This design was run with a modified .lib file in place of the original IHP SG13G2 PDK's. Gate delays, capacitances and power were changed (see the excerpt below), so these are not the results of the original IHP SG13G2. The PDK's .lef, .gds and wire RC files are unchanged.

===== config.mk =====
export PLATFORM = ihp-sg13g2
export DESIGN_NAME = count_source
export DESIGN_NICKNAME = d
export VERILOG_FILES = /design/src/rtl/count_source.sv
export SDC_FILE = /design/constraint.sdc
export NUM_CORES = 1
export LEC_CHECK = 0
export BUFFER_PORTS_ARGS = -buffer_cell sg13g2_buf_2
export CORE_ASPECT_RATIO = 1.2
export CORE_UTILIZATION = 55
export CTS_BUF_LIST = sg13g2_buf_4 sg13g2_buf_8
export DETAILED_ROUTE_END_ITERATION = 12
export GPL_ROUTABILITY_DRIVEN = 0
export GPL_TIMING_DRIVEN = 1
export LIB_FILES = /design/modified/sg13g2_stdcell_typ_1p20V_25C.lib
export PLACE_DENSITY = 0.84
export SKIP_LAST_GASP = 1
export SLEW_MARGIN = 20
export SYNTH_ARGS = -nofsm -noshare
export SYNTH_HDL_FRONTEND = slang
export SYNTH_SLANG_ARGS = --single-unit

===== constraint.sdc =====
create_clock -name clk -period 2.7 [get_ports clk]
set_clock_uncertainty 0.05 [all_clocks]
set_input_delay 0.54 -clock clk [delete_from_list [all_inputs] [get_ports clk]]
set_output_delay 0.54 -clock clk [all_outputs]
set_load 0.03 [all_outputs]

===== src/rtl/count_source.sv =====
// Runtime-prescaled up-counter with start/stop/clear/load control that feeds
// the blinker stage's currentCount input.

module count_source #(
    parameter int WIDTH      = 16,
    parameter int PRESCALE_W = 8
) (
    input  logic                  clk,
    input  logic                  rst,
    input  logic                  start,
    input  logic                  stop,
    input  logic                  clear,
    input  logic                  load,
    input  logic [WIDTH-1:0]      load_value,
    input  logic                  oneshot,
    input  logic [PRESCALE_W-1:0] prescale,
    output logic [WIDTH-1:0]      current_count,
    output logic                  wrap_tick,
    output logic                  running
);

    typedef enum logic [1:0] {
        IDLE = 2'd0,
        RUN  = 2'd1,
        DONE = 2'd2
    } state_t;

    state_t                  state_q, state_d;
    logic [PRESCALE_W-1:0]   pre_cnt_q, pre_cnt_d;
    logic [WIDTH-1:0]        count_q, count_d;
    logic                    wrap_q, wrap_d;
    logic                    running_q, running_d;

    logic active;
    logic step;
    logic at_max;
    logic wrap_now;

    // A stop sampled in RUN freezes both the prescaler and the count that cycle.
    always_comb begin
        active   = (state_q == RUN) && !stop;
        step     = active && (pre_cnt_q >= prescale);
        at_max   = &count_q;
        wrap_now = step && at_max && !clear && !load;
    end

    always_comb begin
        count_d   = count_q;
        pre_cnt_d = pre_cnt_q;
        if (clear) begin
            count_d   = '0;
            pre_cnt_d = '0;
        end else if (load) begin
            count_d   = load_value;
            pre_cnt_d = '0;
        end else if (step) begin
            pre_cnt_d = '0;
            if (!(at_max && oneshot)) begin
                count_d = count_q + 1'b1;
            end
        end else if (active) begin
            pre_cnt_d = pre_cnt_q + 1'b1;
        end
    end

    // Stop beats start everywhere; clear only moves the FSM when it is parked in DONE.
    always_comb begin
        state_d = state_q;
        unique case (state_q)
            IDLE: begin
                if (start && !stop) begin
                    state_d = RUN;
                end
            end
            RUN: begin
                if (stop) begin
                    state_d = IDLE;
                end else if (wrap_now && oneshot) begin
                    state_d = DONE;
                end
            end
            DONE: begin
                if (start && !stop) begin
                    state_d = RUN;
                end else if (clear) begin
                    state_d = IDLE;
                end
            end
            default: state_d = IDLE;
        endcase
        wrap_d    = wrap_now;
        running_d = (state_d == RUN);
    end

    always_ff @(posedge clk or posedge rst) begin
        if (rst) begin
            state_q   <= IDLE;
            pre_cnt_q <= '0;
            count_q   <= '0;
            wrap_q    <= 1'b0;
            running_q <= 1'b0;
        end else begin
            state_q   <= state_d;
            pre_cnt_q <= pre_cnt_d;
            count_q   <= count_d;
            wrap_q    <= wrap_d;
            running_q <= running_d;
        end
    end

    assign current_count = count_q;
    assign wrap_tick     = wrap_q;
    assign running       = running_q;

endmodule


===== ihp-sg13g2_excerpts/config.mk =====
# From ihp-sg13g2/config.mk (excerpt)
# The design's config.mk overrides what is set with ?=.
export DONT_USE_CELLS += \
sg13g2_lgcp_1 \
sg13g2_sighold \
sg13g2_slgcp_1 \
sg13g2_dfrbp_2
export MIN_ROUTING_LAYER    ?= Metal2
export MAX_ROUTING_LAYER    ?= Metal5

===== ihp-sg13g2_excerpts/tech.lef =====
# From ihp-sg13g2/lef/sg13g2_tech.lef (excerpt)
LAYER Metal2
  TYPE ROUTING ;
  DIRECTION VERTICAL ;
  PITCH 0.48 ;
  WIDTH 0.20 ;
END Metal2
LAYER Metal3
  TYPE ROUTING ;
  DIRECTION HORIZONTAL ;
  PITCH 0.42 ;
  WIDTH 0.20 ;
END Metal3
LAYER Metal4
  TYPE ROUTING ;
  DIRECTION VERTICAL ;
  PITCH 0.48 ;
  WIDTH 0.20 ;
END Metal4
LAYER Metal5
  TYPE ROUTING ;
  DIRECTION HORIZONTAL ;
  PITCH 0.42 ;
  WIDTH 0.20 ;
END Metal5
# From ihp-sg13g2/lef/sg13g2_stdcell.lef (excerpt)
SITE CoreSite
  CLASS CORE ;
  SIZE 0.48 BY 3.78 ;
END CoreSite

===== ihp-sg13g2_excerpts/setRC.tcl =====
# From ihp-sg13g2/setRC.tcl (excerpt)
# kohm/um and pF/um, for estimates until the routed wires are extracted.
set_layer_rc -layer Metal2 -resistance 2.53519E-03 -capacitance 1.69121E-04
set_layer_rc -layer Metal3 -resistance 1.54329E-03 -capacitance 1.82832E-04
set_layer_rc -layer Metal4 -resistance 6.31424E-04 -capacitance 1.66454E-04
set_layer_rc -layer Metal5 -resistance 6.84051E-04 -capacitance 8.57431E-05
set_wire_rc -signal -resistance 2.07259E-03 -capacitance 1.73072E-04
set_wire_rc -clock -resistance 2.48603E-03 -capacitance 1.44812E-04

===== ihp-sg13g2_excerpts/modified/cells.lib =====
/* modified .lib: these are not the original PDK's values */
/* An excerpt, not the whole library; the values are the modified ones that the flow read. Cells:
   for some kinds of gate, the type with the most total area after synthesis (run 1). Some cells of
   the worst setup path after synthesis (run 1) are included. Some of that path's arcs have their
   delay table, with only the index points near the path's slews and loads. Of an arc's conditions,
   only those that set its delay on the path are kept. Further tables are examples, with their first
   few index points only. Everything else is left out. */
/* /design/modified/sg13g2_stdcell_typ_1p20V_25C.lib (modified) */
library (sg13g2_stdcell_typ_1p20V_25C) {
  delay_model : table_lookup;
  capacitive_load_unit (1,pf);
  leakage_power_unit : "1pW";
  time_unit : "1ns";
  voltage_unit : "1V";
  input_threshold_pct_fall : 50;
  input_threshold_pct_rise : 50;
  nom_voltage : 1.2;
  output_threshold_pct_fall : 50;
  output_threshold_pct_rise : 50;
  slew_lower_threshold_pct_fall : 20;
  slew_lower_threshold_pct_rise : 20;
  slew_upper_threshold_pct_fall : 80;
  slew_upper_threshold_pct_rise : 80;
  power_lut_template (POWER_7x7ds1) {
    variable_1 : input_transition_time;
    variable_2 : total_output_net_capacitance;
  }
  lu_table_template (TIMING_DELAY_7x7ds1) {
    variable_1 : input_net_transition;
    variable_2 : total_output_net_capacitance;
  }
  power_lut_template (passive_POWER_7x1ds1) {
    variable_1 : input_transition_time;
  }
  cell (sg13g2_a21oi_1) {
    area : 9.072;
    cell_leakage_power : 139.662;
    pin (Y) {
      direction : "output";
      function : "!((A1*A2)+B1)";
      max_capacitance : 0.3;
      timing () {
        related_pin : "A2";
        timing_sense : negative_unate;
        timing_type : combinational;
        cell_fall (TIMING_DELAY_7x7ds1) {
          index_1 ("0.0186, 0.0966");
          index_2 ("0.001, 0.0234, 0.039");
          values ( \
            "0.039791, 0.125801, 0.18405", \
            "0.0659979, 0.159781, 0.218513" \
          );
        }
      }
      internal_power () {
        related_pin : "B1";
        rise_power (POWER_7x7ds1) {
          index_1 ("0.0186, 0.0966");
          index_2 ("0.001, 0.0234, 0.039");
          values ( \
            "0.00216068, 0.00259179, 0.00255202", \
            "0.00210341, 0.00235201, 0.00239829" \
          );
        }
      }
    }
    pin (A1) {
      direction : "input";
      capacitance : 0.00268239;
    }
    pin (A2) {
      direction : "input";
      capacitance : 0.00271405;
    }
    pin (B1) {
      direction : "input";
      capacitance : 0.00256168;
    }
  }
  cell (sg13g2_and2_1) {
    area : 9.072;
    cell_leakage_power : 174.765;
    pin (X) {
      direction : "output";
      function : "(A*B)";
      max_capacitance : 0.3;
      timing () {
        related_pin : "A";
        timing_sense : positive_unate;
        timing_type : combinational;
        cell_rise (TIMING_DELAY_7x7ds1) {
          index_1 ("0.0186, 0.0966");
          index_2 ("0.001, 0.0234");
          values ( \
            "0.0576788, 0.117521", \
            "0.0856839, 0.146373" \
          );
        }
      }
    }
    pin (A) {
      direction : "input";
      capacitance : 0.00249171;
    }
    pin (B) {
      direction : "input";
      capacitance : 0.0024854;
    }
  }
  cell (sg13g2_buf_2) {
    area : 9.072;
    cell_leakage_power : 283.21;
    pin (X) {
      direction : "output";
      function : "A";
      max_capacitance : 0.6;
      timing () {
        related_pin : "A";
        timing_sense : positive_unate;
        timing_type : combinational;
        cell_fall (TIMING_DELAY_7x7ds1) {
          index_1 ("0.0186, 0.0966");
          index_2 ("0.001, 0.0468");
          values ( \
            "0.0702049, 0.140953", \
            "0.111928, 0.184171" \
          );
        }
      }
    }
    pin (A) {
      direction : "input";
      capacitance : 0.00230495;
    }
  }
  cell (sg13g2_dfrbpq_1) {
    area : 48.9888;
    cell_leakage_power : 505.411;
    pin (Q) {
      direction : "output";
      function : "IQ";
      max_capacitance : 0.3;
      timing () {
        related_pin : "CLK";
        timing_sense : non_unate;
        timing_type : rising_edge;
        cell_rise (TIMING_DELAY_7x7ds1) {
          index_1 ("0.0186, 0.0966, 0.174");
          index_2 ("0.001, 0.0234");
          values ( \
            "0.143807, 0.203832", \
            "0.178372, 0.238926", \
            "0.201988, 0.26243" \
          );
        }
      }
    }
    pin (CLK) {
      direction : "input";
      capacitance : 0.00246502;
      internal_power () {
        rise_power (passive_POWER_7x1ds1) {
          index_1 ("0.0186, 0.0966, 0.174");
          values ( \
            "0.00729089, 0.00703593, 0.00705335" \
          );
        }
      }
    }
    pin (D) {
      direction : "input";
      capacitance : 0.00126346;
    }
    pin (RESET_B) {
      direction : "input";
      capacitance : 0.00452713;
    }
    ff (IQ,IQN) {
      clear : "RESET_B'";
      clocked_on : "CLK";
      next_state : "D";
    }
  }
  cell (sg13g2_inv_1) {
    area : 5.4432;
    cell_leakage_power : 68.6735;
    pin (Y) {
      direction : "output";
      function : "!(A)";
      max_capacitance : 0.3;
      timing () {
        related_pin : "A";
        timing_sense : negative_unate;
        timing_type : combinational;
        cell_rise (TIMING_DELAY_7x7ds1) {
          index_1 ("0.0186, 0.0966, 0.174");
          index_2 ("0.001, 0.0234");
          values ( \
            "0.0335205, 0.138382", \
            "0.0649284, 0.207628", \
            "0.0806187, 0.262479" \
          );
        }
      }
    }
    pin (A) {
      direction : "input";
      capacitance : 0.00324022;
    }
  }
  cell (sg13g2_nand2_1) {
    area : 7.2576;
    cell_leakage_power : 95.8698;
    pin (Y) {
      direction : "output";
      function : "!(A*B)";
      max_capacitance : 0.3;
    }
    pin (A) {
      direction : "input";
      capacitance : 0.00253962;
    }
    pin (B) {
      direction : "input";
      capacitance : 0.00262075;
    }
  }
  cell (sg13g2_nand3_1) {
    area : 9.072;
    pin (Y) {
      direction : "output";
      function : "!(A*B*C)";
      max_capacitance : 0.3;
      timing () {
        related_pin : "C";
        timing_sense : negative_unate;
        timing_type : combinational;
        cell_fall (TIMING_DELAY_7x7ds1) {
          index_1 ("0.0186, 0.0966, 0.174");
          index_2 ("0.001, 0.0234");
          values ( \
            "0.0491499, 0.165561", \
            "0.0712879, 0.192436", \
            "0.0859045, 0.215157" \
          );
        }
      }
    }
    pin (A) {
      direction : "input";
      capacitance : 0.0025342;
    }
    pin (B) {
      direction : "input";
      capacitance : 0.00264835;
    }
    pin (C) {
      direction : "input";
      capacitance : 0.00262167;
    }
  }
  cell (sg13g2_nor2_1) {
    area : 7.2576;
    pin (Y) {
      direction : "output";
      function : "!(A+B)";
      max_capacitance : 0.3;
      timing () {
        related_pin : "A";
        timing_sense : negative_unate;
        timing_type : combinational;
        cell_rise (TIMING_DELAY_7x7ds1) {
          index_1 ("0.0186, 0.0966");
          index_2 ("0.001, 0.0234");
          values ( \
            "0.0457232, 0.18848", \
            "0.0715156, 0.222404" \
          );
        }
      }
    }
    pin (A) {
      direction : "input";
      capacitance : 0.00307109;
    }
    pin (B) {
      direction : "input";
      capacitance : 0.00294825;
    }
  }
  cell (sg13g2_nor3_1) {
    area : 9.072;
    cell_leakage_power : 93.1824;
    pin (Y) {
      direction : "output";
      function : "!(A+B+C)";
      max_capacitance : 0.3;
    }
    pin (A) {
      direction : "input";
      capacitance : 0.00304109;
    }
    pin (B) {
      direction : "input";
      capacitance : 0.00305248;
    }
    pin (C) {
      direction : "input";
      capacitance : 0.00292775;
    }
  }
  cell (sg13g2_o21ai_1) {
    area : 9.072;
    cell_leakage_power : 178.562;
    pin (Y) {
      direction : "output";
      function : "!((A1+A2)*B1)";
      max_capacitance : 0.3;
      timing () {
        related_pin : "A1";
        timing_sense : negative_unate;
        timing_type : combinational;
        cell_rise (TIMING_DELAY_7x7ds1) {
          index_1 ("0.0966, 0.174, 0.3294");
          index_2 ("0.001, 0.0234");
          values ( \
            "0.134441, 0.361005", \
            "0.160576, 0.400109", \
            "0.197654, 0.471675" \
          );
        }
      }
      internal_power () {
        related_pin : "B1";
        rise_power (POWER_7x7ds1) {
          index_1 ("0.0186, 0.0966");
          index_2 ("0.001, 0.0234");
          values ( \
            "0.00195054, 0.00254204", \
            "0.0017739, 0.00227019" \
          );
        }
      }
    }
    pin (A1) {
      direction : "input";
      capacitance : 0.00357384;
    }
    pin (A2) {
      direction : "input";
      capacitance : 0.00354104;
    }
    pin (B1) {
      direction : "input";
      capacitance : 0.00340221;
    }
  }
  cell (sg13g2_or2_1) {
    area : 9.072;
    cell_leakage_power : 213.705;
    pin (X) {
      direction : "output";
      function : "(A+B)";
      max_capacitance : 0.3;
      timing () {
        related_pin : "A";
        timing_sense : positive_unate;
        timing_type : combinational;
        cell_fall (TIMING_DELAY_7x7ds1) {
          index_1 ("0.0186, 0.0966, 0.174");
          index_2 ("0.001, 0.0234, 0.039");
          values ( \
            "0.104783, 0.177835, 0.218547", \
            "0.137959, 0.211941, 0.252688", \
            "0.161132, 0.237015, 0.278076" \
          );
        }
      }
    }
    pin (A) {
      direction : "input";
      capacitance : 0.00283906;
    }
    pin (B) {
      direction : "input";
      capacitance : 0.00264169;
    }
  }
  cell (sg13g2_xor2_1) {
    area : 14.5152;
    cell_leakage_power : 264.288;
    pin (X) {
      direction : "output";
      function : "(A^B)";
      max_capacitance : 0.3;
      timing () {
        related_pin : "B";
        timing_sense : positive_unate;
        timing_type : combinational;
        when : "!A";
        cell_rise (TIMING_DELAY_7x7ds1) {
          index_1 ("0.0186, 0.0966, 0.174, 0.3294");
          index_2 ("0.001, 0.0234");
          values ( \
            "0.0950707, 0.258251", \
            "0.134844, 0.300782", \
            "0.161884, 0.327919", \
            "0.201808, 0.36825" \
          );
        }
      }
    }
    pin (A) {
      direction : "input";
      capacitance : 0.00620489;
    }
    pin (B) {
      direction : "input";
      capacitance : 0.00554646;
    }
  }
}

The following results are with the modified .lib, not the original.
## The excerpt's cells in the synthesized netlist (run 1)

Instances and area:

| cell type | number | area (µm²) |
|---|---|---|
| dfrbpq_1 | 27 | 1,322.7 |
| a21oi_1 | 25 | 226.8 |
| o21ai_1 | 22 | 199.6 |
| nand2_1 | 23 | 166.9 |
| nand3_1 | 18 | 163.3 |
| xor2_1 | 11 | 159.7 |
| nor3_1 | 14 | 127.0 |
| and2_1 | 9 | 81.6 |
| nor2_1 | 11 | 79.8 |
| inv_1 | 12 | 65.3 |
| buf_2 | 3 | 27.2 |
| or2_1 | 3 | 27.2 |
| other types (20) | 64 | 747.3 |
| total | 242 | 3,394.6 |

## Slew, load and delay along the worst setup path after synthesis (run 1)

OpenSTA, ideal clock, no wires.

| start of the path | value |
|---|---|
| path type | input to register |
| arrival at the input port | 0.5400 ns |

Arcs:

| cell type | pins | edges | input slew (ns) | fanout | output load (pF) | arc delay (ns) |
|---|---|---|---|---|---|---|
| buf_2 | A -> X | fall -> fall | 0.0000 | 8 | 0.0237 | 0.0951 |
| or2_1 | A -> X | fall -> fall | 0.0554 | 3 | 0.0093 | 0.1476 |
| nor2_1 | A -> Y | fall -> rise | 0.0525 | 1 | 0.0027 | 0.0682 |
| nand3_1 | C -> Y | rise -> fall | 0.0535 | 1 | 0.0020 | 0.0642 |
| buf_1 | A -> X | fall -> fall | 0.0550 | 8 | 0.0209 | 0.1353 |
| nand2_1 | B -> Y | fall -> rise | 0.0838 | 1 | 0.0052 | 0.0538 |
| a21oi_2 | B1 -> Y | rise -> fall | 0.0403 | 8 | 0.0296 | 0.0580 |
| o21ai_1 | A1 -> Y | fall -> rise | 0.1183 | 1 | 0.0056 | 0.1894 |
| xor2_1 | B -> X | rise -> rise | 0.1449 | 1 | 0.0028 | 0.1647 |
| a21oi_1 | A2 -> Y | rise -> fall | 0.0815 | 1 | 0.0013 | 0.0620 |

| at the end point | value |
|---|---|
| arrival | 1.5783 ns |
| data required time | 2.5331 ns |
| slack | 0.9548 ns |

The following results are with the modified .lib, not the original.
==> results by group, run 1 <==
Clock tree
  • Post-CTS Setup Inserts: 0
  • CTS tree: built
  • Post_cts resized: 0
  • CTS H-tree depth: 2
  • Clk Latency, worst-skew pair: 0.23 ns
  • Maximum root-to-sink buffer count: 2
  • Number of buffers created by CTS: 5
  • Cts hold-fix bufs: 0
  • Clk root buf: buf_4
  • CTS sink cnt: 27
  • Worst-path clk slew: 0.05 ns

Detailed routing
  • Starting DRC count in detailed routing: 113
  • Wire per inst: 23.90 um
  • Vias/cell: 6.418
  • Drt first pass iters: 4
  • Total wire length: ~7.1 mm
  • Via count: 1906
  • Residual DRC count: 0
  • Post-DRT Antenna Nets: 0

Yosys
  • Synth warn: 1
  • Average size of a mapped cell: roughly 14 um^2
  • Seq cells post-synth: 27
  • Mux cell area share after synthesis: 0
  • Yosys cell types: 32
  • Largest family of logic cells by synthesized area: simple AND/OR/NAND/NOR gates
  • Post-synthesis compound-gate area fraction: 0.1705
  • Xor/xnor share of the synthesized area: 0.06842
  • Area share of and/or/nand/nor cells after synthesis: 0.3266
  • Mapped Nets: 273
  • Main synth FF type: dfrbpq_1
  • Seq/Total Area, Yosys: 0.3897
  • Cells after Synth: 242
  • Syn Std Cell Area: roughly 3400 um^2

GRT
  • GRT overflow: 0
  • Initial antenna violation count: 0
  • Total track usage: 0.07927
  • Largest net degree at the start of global routing: 9
  • Vias in the first global route: 1822
  • First-pass GRT wire length: 11.33 mm

STA
  • Worst-Margin Slew: 0.3707 ns
  • Final hold slack: 0.2362 ns
  • Max-slew violation count: 0
  • Max-fanout violation count: 0
  • Crit share post-route: 0.7304
  • Final min period: just under 2 ns
  • Maximum clock rate: about 500 MHz
  • Max_slew headroom: 0.8521
  • RSZ-0062 raised after global routing: no
  • Sum of negative setup slack: 0 ns
  • Final setup viols: 0
  • Fin. Hold Viols: 0
  • Final WS setup: 0.7279 ns

Finish
  • Layout Nets: between 300 and 400
  • Most common cell after layout, fill and taps aside: buf_2
  • Area growth, synth to finish: 14.48%
  • Antenna cells: 0
  • Final core occ: 0.6579
  • Share of cells above drive strength 1: 0.1987
  • Most frequent cells in the layout: 48 x buf_2, 27 x dfrbpq_1, 25 x a21oi_1, 23 x nand2_1, 22 x o21ai_1

Outcome
  • Outcome: finished clean

Die
  • # Taps: 0
  • Die X: 106.7 um
  • Starting Density: 0.5746
  • Io pins: 49
  • Core ar.: 5908 um^2
  • Die area: around 13000 um^2
  • FP Rows: 22
  • Die height: 121.1 um

Critical path
  • Critical Path RT: 2.77 ns
  • WS Path Type: input port to flop
  • CP startpoint kind: input port
  • CP max FO: 8
  • CP arrival: 2.04 ns
  • Critical Path End Type: flop

Pwr
  • Total power: 596.1 uW
  • Worst VDD drop: 1.589 mV
  • Leakage power: 0.2064 uW
  • Pwr Density: between 150 and 200 nW/um^2

Worst hold path
  • Worst min-delay path class: flop to flop

Placed design
  • Hpwl dp: around 5.7 mm
  • IO Port Bufs: 48
  • Pre-CTS WS: 0.5239 ns

Job
  • Max-Cap Viols: 0
## worst paths after layout
kind / cells after the start / slack (ns) / startpoint / end
min reg2reg: 2 / 0.24 / state_q[1] / state_q[1]
max reg2reg: 8 / 0.91 / current_count[3] / current_count[12]
max in group asynchronous: 3 / 1.60 / rst / wrap_tick
max: 9 / 0.73 / prescale[6] / current_count[12]
min in group asynchronous: 2 / 0.67 / rst / current_count[6]
min: 2 / 0.24 / state_q[1] / state_q[1]
## Yosys cell counts, drive strengths merged, types with 3 or more instances
library cell | number | share of area
buf | 8 | 0.026
and2 | 9 | 0.024
nand4 | 10 | 0.032
xnor2 | 5 | 0.021
a22oi | 5 | 0.016
or2 | 4 | 0.011
and3 | 4 | 0.015
dfrbpq | 27 | 0.39
xor2 | 11 | 0.047
nand3 | 18 | 0.048
a221oi | 3 | 0.013
a21oi | 27 | 0.075
nor2b | 3 | 0.0080
nand3b | 4 | 0.015
nor2 | 12 | 0.027
inv | 12 | 0.019
o21ai | 22 | 0.059
nand2 | 23 | 0.049
nor3 | 15 | 0.042
nand2b | 12 | 0.032
## per-layer routing
metal	track usage	wire length, um	part of all wire	vias to the layer above
Metal5	0	0	0	-
Metal4	0	278	0.039	0
Metal3	0.1126	2850	0.40	61
Metal2	0.2168	3967	0.56	856
Metal1	-	-	-	989
## through the flow
stage	cell area, um^2	std cells
global route	3886	297
detailed placement	3808	291
global placement	3808	291
finish	3886	297
CTS	3886	297
floorplan	3395	242
## registers in the layout (all words and copies together) (netlist names)
| name | count |
|---|---|
| state_q | 1 |
| wrap_tick | 1 |
| pre_cnt_q | 8 |
| current_count | 16 |
| running | 1 |
## final cells by class
class	count	area, um^2
inverters	12	65.32
clock buffers	5	72.58
multi-input cells	195	1920
flip-flops and latches	27	1323
fillers	326	2021
clock inverters	1	5.443
repair buffers	57	500.8
## report_power, final
group	switching [uW]	total, uW	internal (uW)
clock network	75.2	126	51.0
registers	13.6	382	369
logic	55.9	87.6	31.6
## cells by family (layout without fill, tap and decap cells)
kind of cell / after synthesis / after routing
flops: 27 / 27
buf+inv: 20 / 75
compound gates: 59 / 59
xor+xnor: 16 / 16
simple gates: 120 / 120
## worst max-delay path, cell delays in order
cell and delay, ns:
buf_2 0.10, inv_1 0.12, nand4_1 0.06, nand4_1 0.13
a221oi_1 0.33, a21oi_2 0.25, o21ai_1 0.26, xor2_1 0.20
a21oi_1 0.07
(Power assumes the default switching activity.)
==> run 2: changes to the inputs <==
--- a/config.mk
+++ b/config.mk
@@ -5,6 +5,7 @@
 export SDC_FILE = /design/constraint.sdc
 export NUM_CORES = 1
 export LEC_CHECK = 0
+export ABC_AREA = 1
 export BUFFER_PORTS_ARGS = -buffer_cell sg13g2_buf_2
 export CORE_ASPECT_RATIO = 1.2
 export CORE_UTILIZATION = 55
==> constraint.sdc (replaced) <==
create_clock -name clk -period 2.1 [get_ports clk]
set_clock_uncertainty 0.05 [all_clocks]
set_input_delay 0.42 -clock clk [delete_from_list [all_inputs] [get_ports clk]]
set_output_delay 0.42 -clock clk [all_outputs]
set_load 0.03 [all_outputs]
The following results are with the modified .lib, not the original.
==> results by group, run 2 <==
Outcome
  • Outcome: finished clean

Yosys
  • Cells after Synth: 241 (-0.41%)
  • Synth top area share: 0.4107 (+0.02107)
  • Mapped Nets: 272 (-0.37%)
  • Synth top area cells: dfrbpq_1 41%, nand2_1 8.3%, nand2_2 7.8%
  • Main synth FF type: dfrbpq_1
  • Top post-synthesis cells by count: 37 x nand2_1, 27 x dfrbpq_1, 26 x inv_1
  • Yosys cell types: 22 (-31%)
  • Seq/Total Area, Yosys: 0.4107 (+0.02107)
  • Synth warn: 1 (unchanged)
  • Area leader, netlist: dfrbpq_1
  • Syn Std Cell Area: 3221 um^2 (-5.1%)
  • Count leader, synth: nand2_1
  • Average size of a mapped cell: 13.36 um^2 (-4.7%)
  • Seq cells post-synth: 27 (unchanged)

Die
  • Core ar.: 5487 um^2 (-7.1%)
  • Io pins: 49 (unchanged)
  • FP Rows: 21 (-4.5%)
  • Die area: 12460 um^2 (-3.6%)
  • Die X: 104.9 um (-1.7%)
  • Die height: 118.8 um (-1.8%)
  • # Taps: 0 (unchanged)
  • Starting Density: 0.5870 (+0.01234)

Pwr
  • Sequential share of power: 0.611 (-0.030)
  • Sw Pwr: 219.7 uW (+52%)
  • Sw Share: 0.2643 (+0.02160)
  • Leakage power: 0.1717 uW (-17%)
  • Clock group share of total power: 0.196 (-0.016)
  • Cell-internal power: 611.4 uW (+35%)
  • Worst VDD drop: 2.614 mV (+65%)
  • Combinational power share: 0.193 (+0.046)
  • Pwr Density: 218.3 nW/um^2 (+42%)

Clock tree
  • Cts hold-fix bufs: 0 (unchanged)
  • Clk root buf: buf_4
  • CTS H-tree depth: 2 (unchanged)
  • CTS sink cnt: 27 (unchanged)
  • Number of buffers created by CTS: 5 (unchanged)
  • CTS tree: built
  • Maximum root-to-sink buffer count: 2 (unchanged)
  • Worst-path clk slew: 0.06 ns (about the same)
  • Clk Latency, worst-skew pair: 0.22 ns (about the same)

Critical path
  • Critical Path RT: 2.17 ns (-0.60 ns)
  • CP max stage delay: 0.25 ns (-0.08 ns)
  • Most used cell, CP: nand2_2
  • Critical Path End Type: flop
  • CP arrival: 1.91 ns (-0.13 ns)
  • CP cell instances: nand3_1 -> nor2b_2 -> nand4_1 -> nor2b_1 -> nand4_1 -> nor2b_2 -> nand4_1 -> nor3_2 -> nand2_2 -> nand2_2 -> buf_2 -> nand2_2 -> nand2_2
  • Worst-path cell with the longest stage delay: dfrbpq_1
  • WS Path Type: flop to flop
  • CP max FO: 8 (unchanged)
  • CP startpoint kind: flop

STA
  • Final min period: 1.842 ns
  • Worst-Margin Slew: 0.2230 ns (-0.1477 ns)
  • Sum of negative setup slack: 0 ns (unchanged)
  • Fin. Hold Viols: 0 (unchanged)
  • Max_slew headroom: 0.9111 (+0.05892)
  • Max-slew violation count: 0 (unchanged)
  • Crit share post-route: 0.8771
  • Final setup viols: 0 (unchanged)
  • Max-fanout violation count: 0 (unchanged)
  • Maximum clock rate: 542.9 MHz
  • RSZ-0062 raised after global routing: no

Finish
  • Most common cell after layout, fill and taps aside: buf_2
  • Layout Nets: 340 (+3.3%)
  • Most frequent cells in the layout: 50 x buf_2, 37 x nand2_1, 27 x inv_1, 27 x dfrbpq_1, 23 x nand2_2
  • Share of cells above drive strength 1: 0.2630 (+0.06433)
  • Antenna cells: 0 (unchanged)
  • Largest register FFs: 16 (unchanged)
  • Final core occ: 0.6941 (+0.03625)
  • Area growth, synth to finish: 18.25%

GRT
  • First-pass GRT wire length: 9.964 mm (-12%)
  • GRT overflow: 0 (unchanged)
  • Total track usage: 0.07187 (-0.007400)
  • Initial antenna violation count: 0 (unchanged)
  • Largest net degree at the start of global routing: 9 (unchanged)
  • Vias in the first global route: 1670 (-8.3%)

Detailed routing
  • Post-DRT Antenna Nets: 0 (unchanged)
  • Starting DRC count in detailed routing: 71 (-37%)
  • Wire per inst: 20.21 um (-15%)
  • Residual DRC count: 0 (unchanged)
  • Total wire length: 6.225 mm (-12%)
  • Vias/cell: 5.646 (-12%)
  • Drt first pass iters: 4 (unchanged)
  • Via count: 1739 (-8.8%)

Job
  • Max-Cap Viols: 0 (unchanged)

Placed design
  • IO Port Bufs: 48 (unchanged)
  • Hpwl dp: 5.161 mm (-9.7%)

Worst hold path
  • Worst min-delay path class: flop to flop
==> run 2: changes by cell type after synthesis, sizes merged, moves of 5 or more <==
cell | before | now
inv | 12 | 26
xor2 | 11 | 5
and2 | 9 | 1
o21ai | 22 | 17
a21oi | 27 | 20
nand2 | 23 | 60
==> run 2: critical path: cells and delay by family, from the launching register on <==
| kind | cells | cell delay, ns |
|---|---|---|
| flops | 1 | 0.25 |
| buf+inv | 1 | 0.17 |
| simple gates | 12 | 1.27 |
==> run 2: cell families after synthesis <==
logic type / Yosys count / share of synthesized area
flops: 27 / 0.4107
buf+inv: 34 / 0.06930
compound gates: 40 / 0.1143
xor+xnor: 10 / 0.04507
simple gates: 130 / 0.3606
==> run 2: per-stage QoR <==
step / area [um^2] / std cells / hold slack [ns] / setup slack [ns] / power, uW
global placement: 3721 / 301 / 0.2079 / 0.3349 / 670.6
detailed placement: 3721 / 301 / 0.2083 / 0.2291 / 675.5
finish: 3808 / 308 / 0.2226 / 0.2582 / 831.2
CTS: 3799 / 307 / 0.2234 / 0.2167 / 835.3
floorplan: 3221 / 241 / 0.1967 / 0.4638 / 614.4
global route: 3808 / 308 / 0.2482 / 0.05235 / 873.0
==> run 2: final timing paths <==
| kind | slack (ns) | start | to | cells past startpoint |
|---|---|---|---|---|
| worst max-delay path | 0.26 | current_count[0] | current_count[0] | 13 |
| worst min-delay path | 0.22 | state_q[1] | state_q[1] | 2 |
| worst max register to register | 0.26 | current_count[0] | current_count[0] | 13 |
| worst min register to register | 0.22 | state_q[1] | state_q[1] | 2 |
| max in group asynchronous | 1.08 | rst | pre_cnt_q[7] | 4 |
| min in group asynchronous | 0.39 | rst | current_count[1] | 2 |
==> run 2: per-layer routing <==
metal / up-vias / routed length [um] / track usage
Metal1: 945 / - / -
Metal2: 762 / 3540 / 0.1970
Metal3: 32 / 2538 / 0.1021
Metal4: 0 / 147 / 0
Metal5: - / 0 / 0
==> run 2: final cells by class <==
class	count	area [um^2]
Clock buffer	5	72.58
Multi-Input combinational cell	180	1675
Fill cell	299	1678
Inverter	26	141.5
Sequential cell	27	1323
Clock inverter	1	5.443
Timing Repair Buffer	69	591.5
==> run 2: power groups by stage <==
| stage | clock [uW] | sequential, uW | combinational, uW |
|---|---|---|---|
| 2_1_floorplan | 0 | 536 | 78.7 |
| 3_3_place_gp | 0 | 513 | 157 |
| 3_5_place_dp | 0 | 515 | 161 |
| 4_1_cts | 166 | 508 | 161 |
| 5_1_grt | 185 | 512 | 176 |
| 6_report | 163 | 508 | 160 |
==> run 2: timing repair <==
item,CTS,global route
gates resized for setup,0,1
setup buffers,0,1
endpoints found under the setup margin,0,6
==> run 3: changes to the inputs <==
--- a/config.mk
+++ b/config.mk
@@ -5,7 +5,6 @@
 export SDC_FILE = /design/constraint.sdc
 export NUM_CORES = 1
 export LEC_CHECK = 0
-export ABC_AREA = 1
 export BUFFER_PORTS_ARGS = -buffer_cell sg13g2_buf_2
 export CORE_ASPECT_RATIO = 1.2
 export CORE_UTILIZATION = 55
The following results are with the modified .lib, not the original.
==> results by group, run 3 (synthesis results as in run 1) <==
Clock tree
  • CTS tree: built
  • CTS H-tree depth: 2 (unchanged)
  • Post_cts resized: 0 (unchanged)
  • Maximum root-to-sink buffer count: 2 (unchanged)
  • Post-CTS Setup Inserts: 0 (unchanged)
  • Clk Latency, worst-skew pair: 0.22 ns (about the same)
  • CTS sink cnt: 27 (unchanged)
  • Number of buffers created by CTS: 5 (unchanged)
  • Clk root buf: buf_4
  • Cts hold-fix bufs: 0 (unchanged)
  • Worst-path clk slew: 0.06 ns (about the same)

Critical path
  • CP max FO: 8 (unchanged)
  • WS Path Type: flop to flop
  • Worst reg2reg path startpoint: current_count[0]
  • CP startpoint kind: flop
  • CP arrival: 1.85 ns (-0.06 ns)
  • Worst setup startpoint: current_count[0]
  • Worst r2r path cells: 8 (-5)
  • CP endpoint: current_count[10]
  • Crit Reg-Reg Endpoint: current_count[10]
  • Critical Path RT: 2.16 ns (about the same)
  • Critical Path End Type: flop
  • Worst reg2reg setup slack: 0.32 ns (+0.06 ns)

GRT
  • First-pass GRT wire length: 11.02 mm (+11%)
  • Largest net degree at the start of global routing: 9 (unchanged)
  • GRT overflow: 0 (unchanged)
  • Initial antenna violation count: 0 (unchanged)
  • Vias in the first global route: 1840 (+10%)
  • Total track usage: 0.07706 (+0.005182)

STA
  • Worst-Margin Slew: 0.3430 ns (+0.1200 ns)
  • Final WS setup: 0.3162 ns (+0.05802 ns)
  • Fin. Hold Viols: 0 (unchanged)
  • Sum of negative setup slack: 0 ns (unchanged)
  • Max_slew headroom: 0.8632 (-0.04785)
  • Crit share post-route: 0.8494 (-0.02763)
  • RSZ-0062 raised after global routing: no
  • Maximum clock rate: 560.6 MHz (+3.3%)
  • Max-slew violation count: 0 (unchanged)
  • Final min period: 1.784 ns (-0.05802 ns)
  • Max-fanout violation count: 0 (unchanged)
  • Final setup viols: 0 (unchanged)

Detailed routing
  • DR WL Metal4: 370 um (+150%)
  • WL Metal2: 3.722 mm (+5.1%)
  • Vias/cell: 6.304 (+12%)
  • Total wire length: 6.943 mm (+12%)
  • Drt first pass iters: 4 (unchanged)
  • Metal3 Routed Length: 2.850 mm (+12%)
  • Starting DRC count in detailed routing: 124 (+75%)
  • Residual DRC count: 0 (unchanged)
  • Post-DRT Antenna Nets: 0 (unchanged)
  • Wire per inst: 23.22 um (+15%)
  • Via count: 1885 (+8.4%)

Outcome
  • Outcome: finished clean

Die
  • Io pins: 49 (unchanged)
  • Starting Density: 0.5746 (-0.01234)
  • Die X: 106.7 um (+1.8%)
  • Core ar.: 5908 um^2 (+7.7%)
  • Die area: 12920 um^2 (+3.7%)
  • FP Rows: 22 (+4.8%)
  • Die height: 121.1 um (+1.9%)
  • # Taps: 0 (unchanged)

Placed design
  • Pre-CTS WS: 0.1403 ns (-0.08877 ns)
  • Hpwl dp: 5.655 mm (+9.6%)
  • IO Port Bufs: 48 (unchanged)

Job
  • Max-Cap Viols: 0 (unchanged)

Pwr
  • Worst VDD drop: 5.762 mV (+120%)
  • Pwr Density: 196.6 nW/um^2 (-9.9%)
  • Leakage power: 0.2068 uW (+20%)

Finish
  • Layout Nets: 331 (-2.6%)
  • Share of cells above drive strength 1: 0.1973 (-0.06566)
  • Most frequent cells in the layout: 48 x buf_2, 27 x dfrbpq_1, 25 x a21oi_1, 23 x nand2_1, 22 x o21ai_1
  • Largest register FFs: 16 (unchanged)
  • Area growth, synth to finish: 14.91%
  • Most common cell after layout, fill and taps aside: buf_2
  • Antenna cells: 0 (unchanged)

Worst hold path
  • Worst min-delay path class: flop to flop
## run 3: cell count changes in the layout (fill, tap and decap cells not counted), sizes merged, moves of 5 or more
| cell | previous run | this run |
|---|---|---|
| nand2 | 60 | 23 |
| o21ai | 17 | 22 |
| and2 | 1 | 9 |
| buf | 74 | 64 |
| inv | 27 | 13 |
| xor2 | 5 | 11 |
| a21oi | 20 | 27 |
## run 3: worst min path at each step
stage / startpoint / end / depth (start not counted)
after floorplan: state_q[1] / state_q[1] / 2
after global placement: state_q[1] / state_q[1] / 2
after detailed placement: current_count[15] / wrap_tick / 2
after CTS: state_q[1] / state_q[1] / 2
after global routing: stop / running / 2
final: state_q[1] / state_q[1] / 2
## run 3: stage by stage
step / cell area, um^2 / std cells / total power (uW) / hold slack, ns / util
finish: 3901 / 299 / 767.1 / 0.2565 / 0.6603
global route: 3901 / 299 / 800.9 / 0.2708 / 0.6603
CTS: 3901 / 299 / 769.0 / 0.2576 / 0.6603
detailed placement: 3823 / 293 / 610.6 / 0.2441 / 0.6471
global placement: 3823 / 293 / 608.3 / 0.2214 / 0.6471
floorplan: 3395 / 242 / 562.3 / 0.2062 / -
## run 3: power breakdown
part	internal [uW]	switching, uW
combinational	41.0	70.7
clock	65.6	98.0
sequential	474	17.8
total	580	187
## run 3: area by class of cell
cell class              instances  area [um^2]
fillers                       319         2007
multi-input cells             195         1920
inverters                      12        65.32
flip-flops and latches         27         1323
repair buffers                 59        515.3
clock buffers                   5        72.58
clock inverters                 1        5.443
## run 3: per-layer routing
metal   share of wire  global-route usage  vias up
Metal1              -                   -      994
Metal2           0.54              0.2078      824
Metal5              0                   0        -
Metal3           0.41              0.1108       67
Metal4          0.053            0.001131        0
## run 3: critical path: stages, from the launching register on
cell      delay [ns]
dfrbpq_1        0.26
nand3_1         0.14
nor3_2          0.26
nand3_1         0.30
nand2_1         0.09
a21oi_2         0.09
o21ai_1         0.24
xor2_1          0.19
a21oi_1         0.07
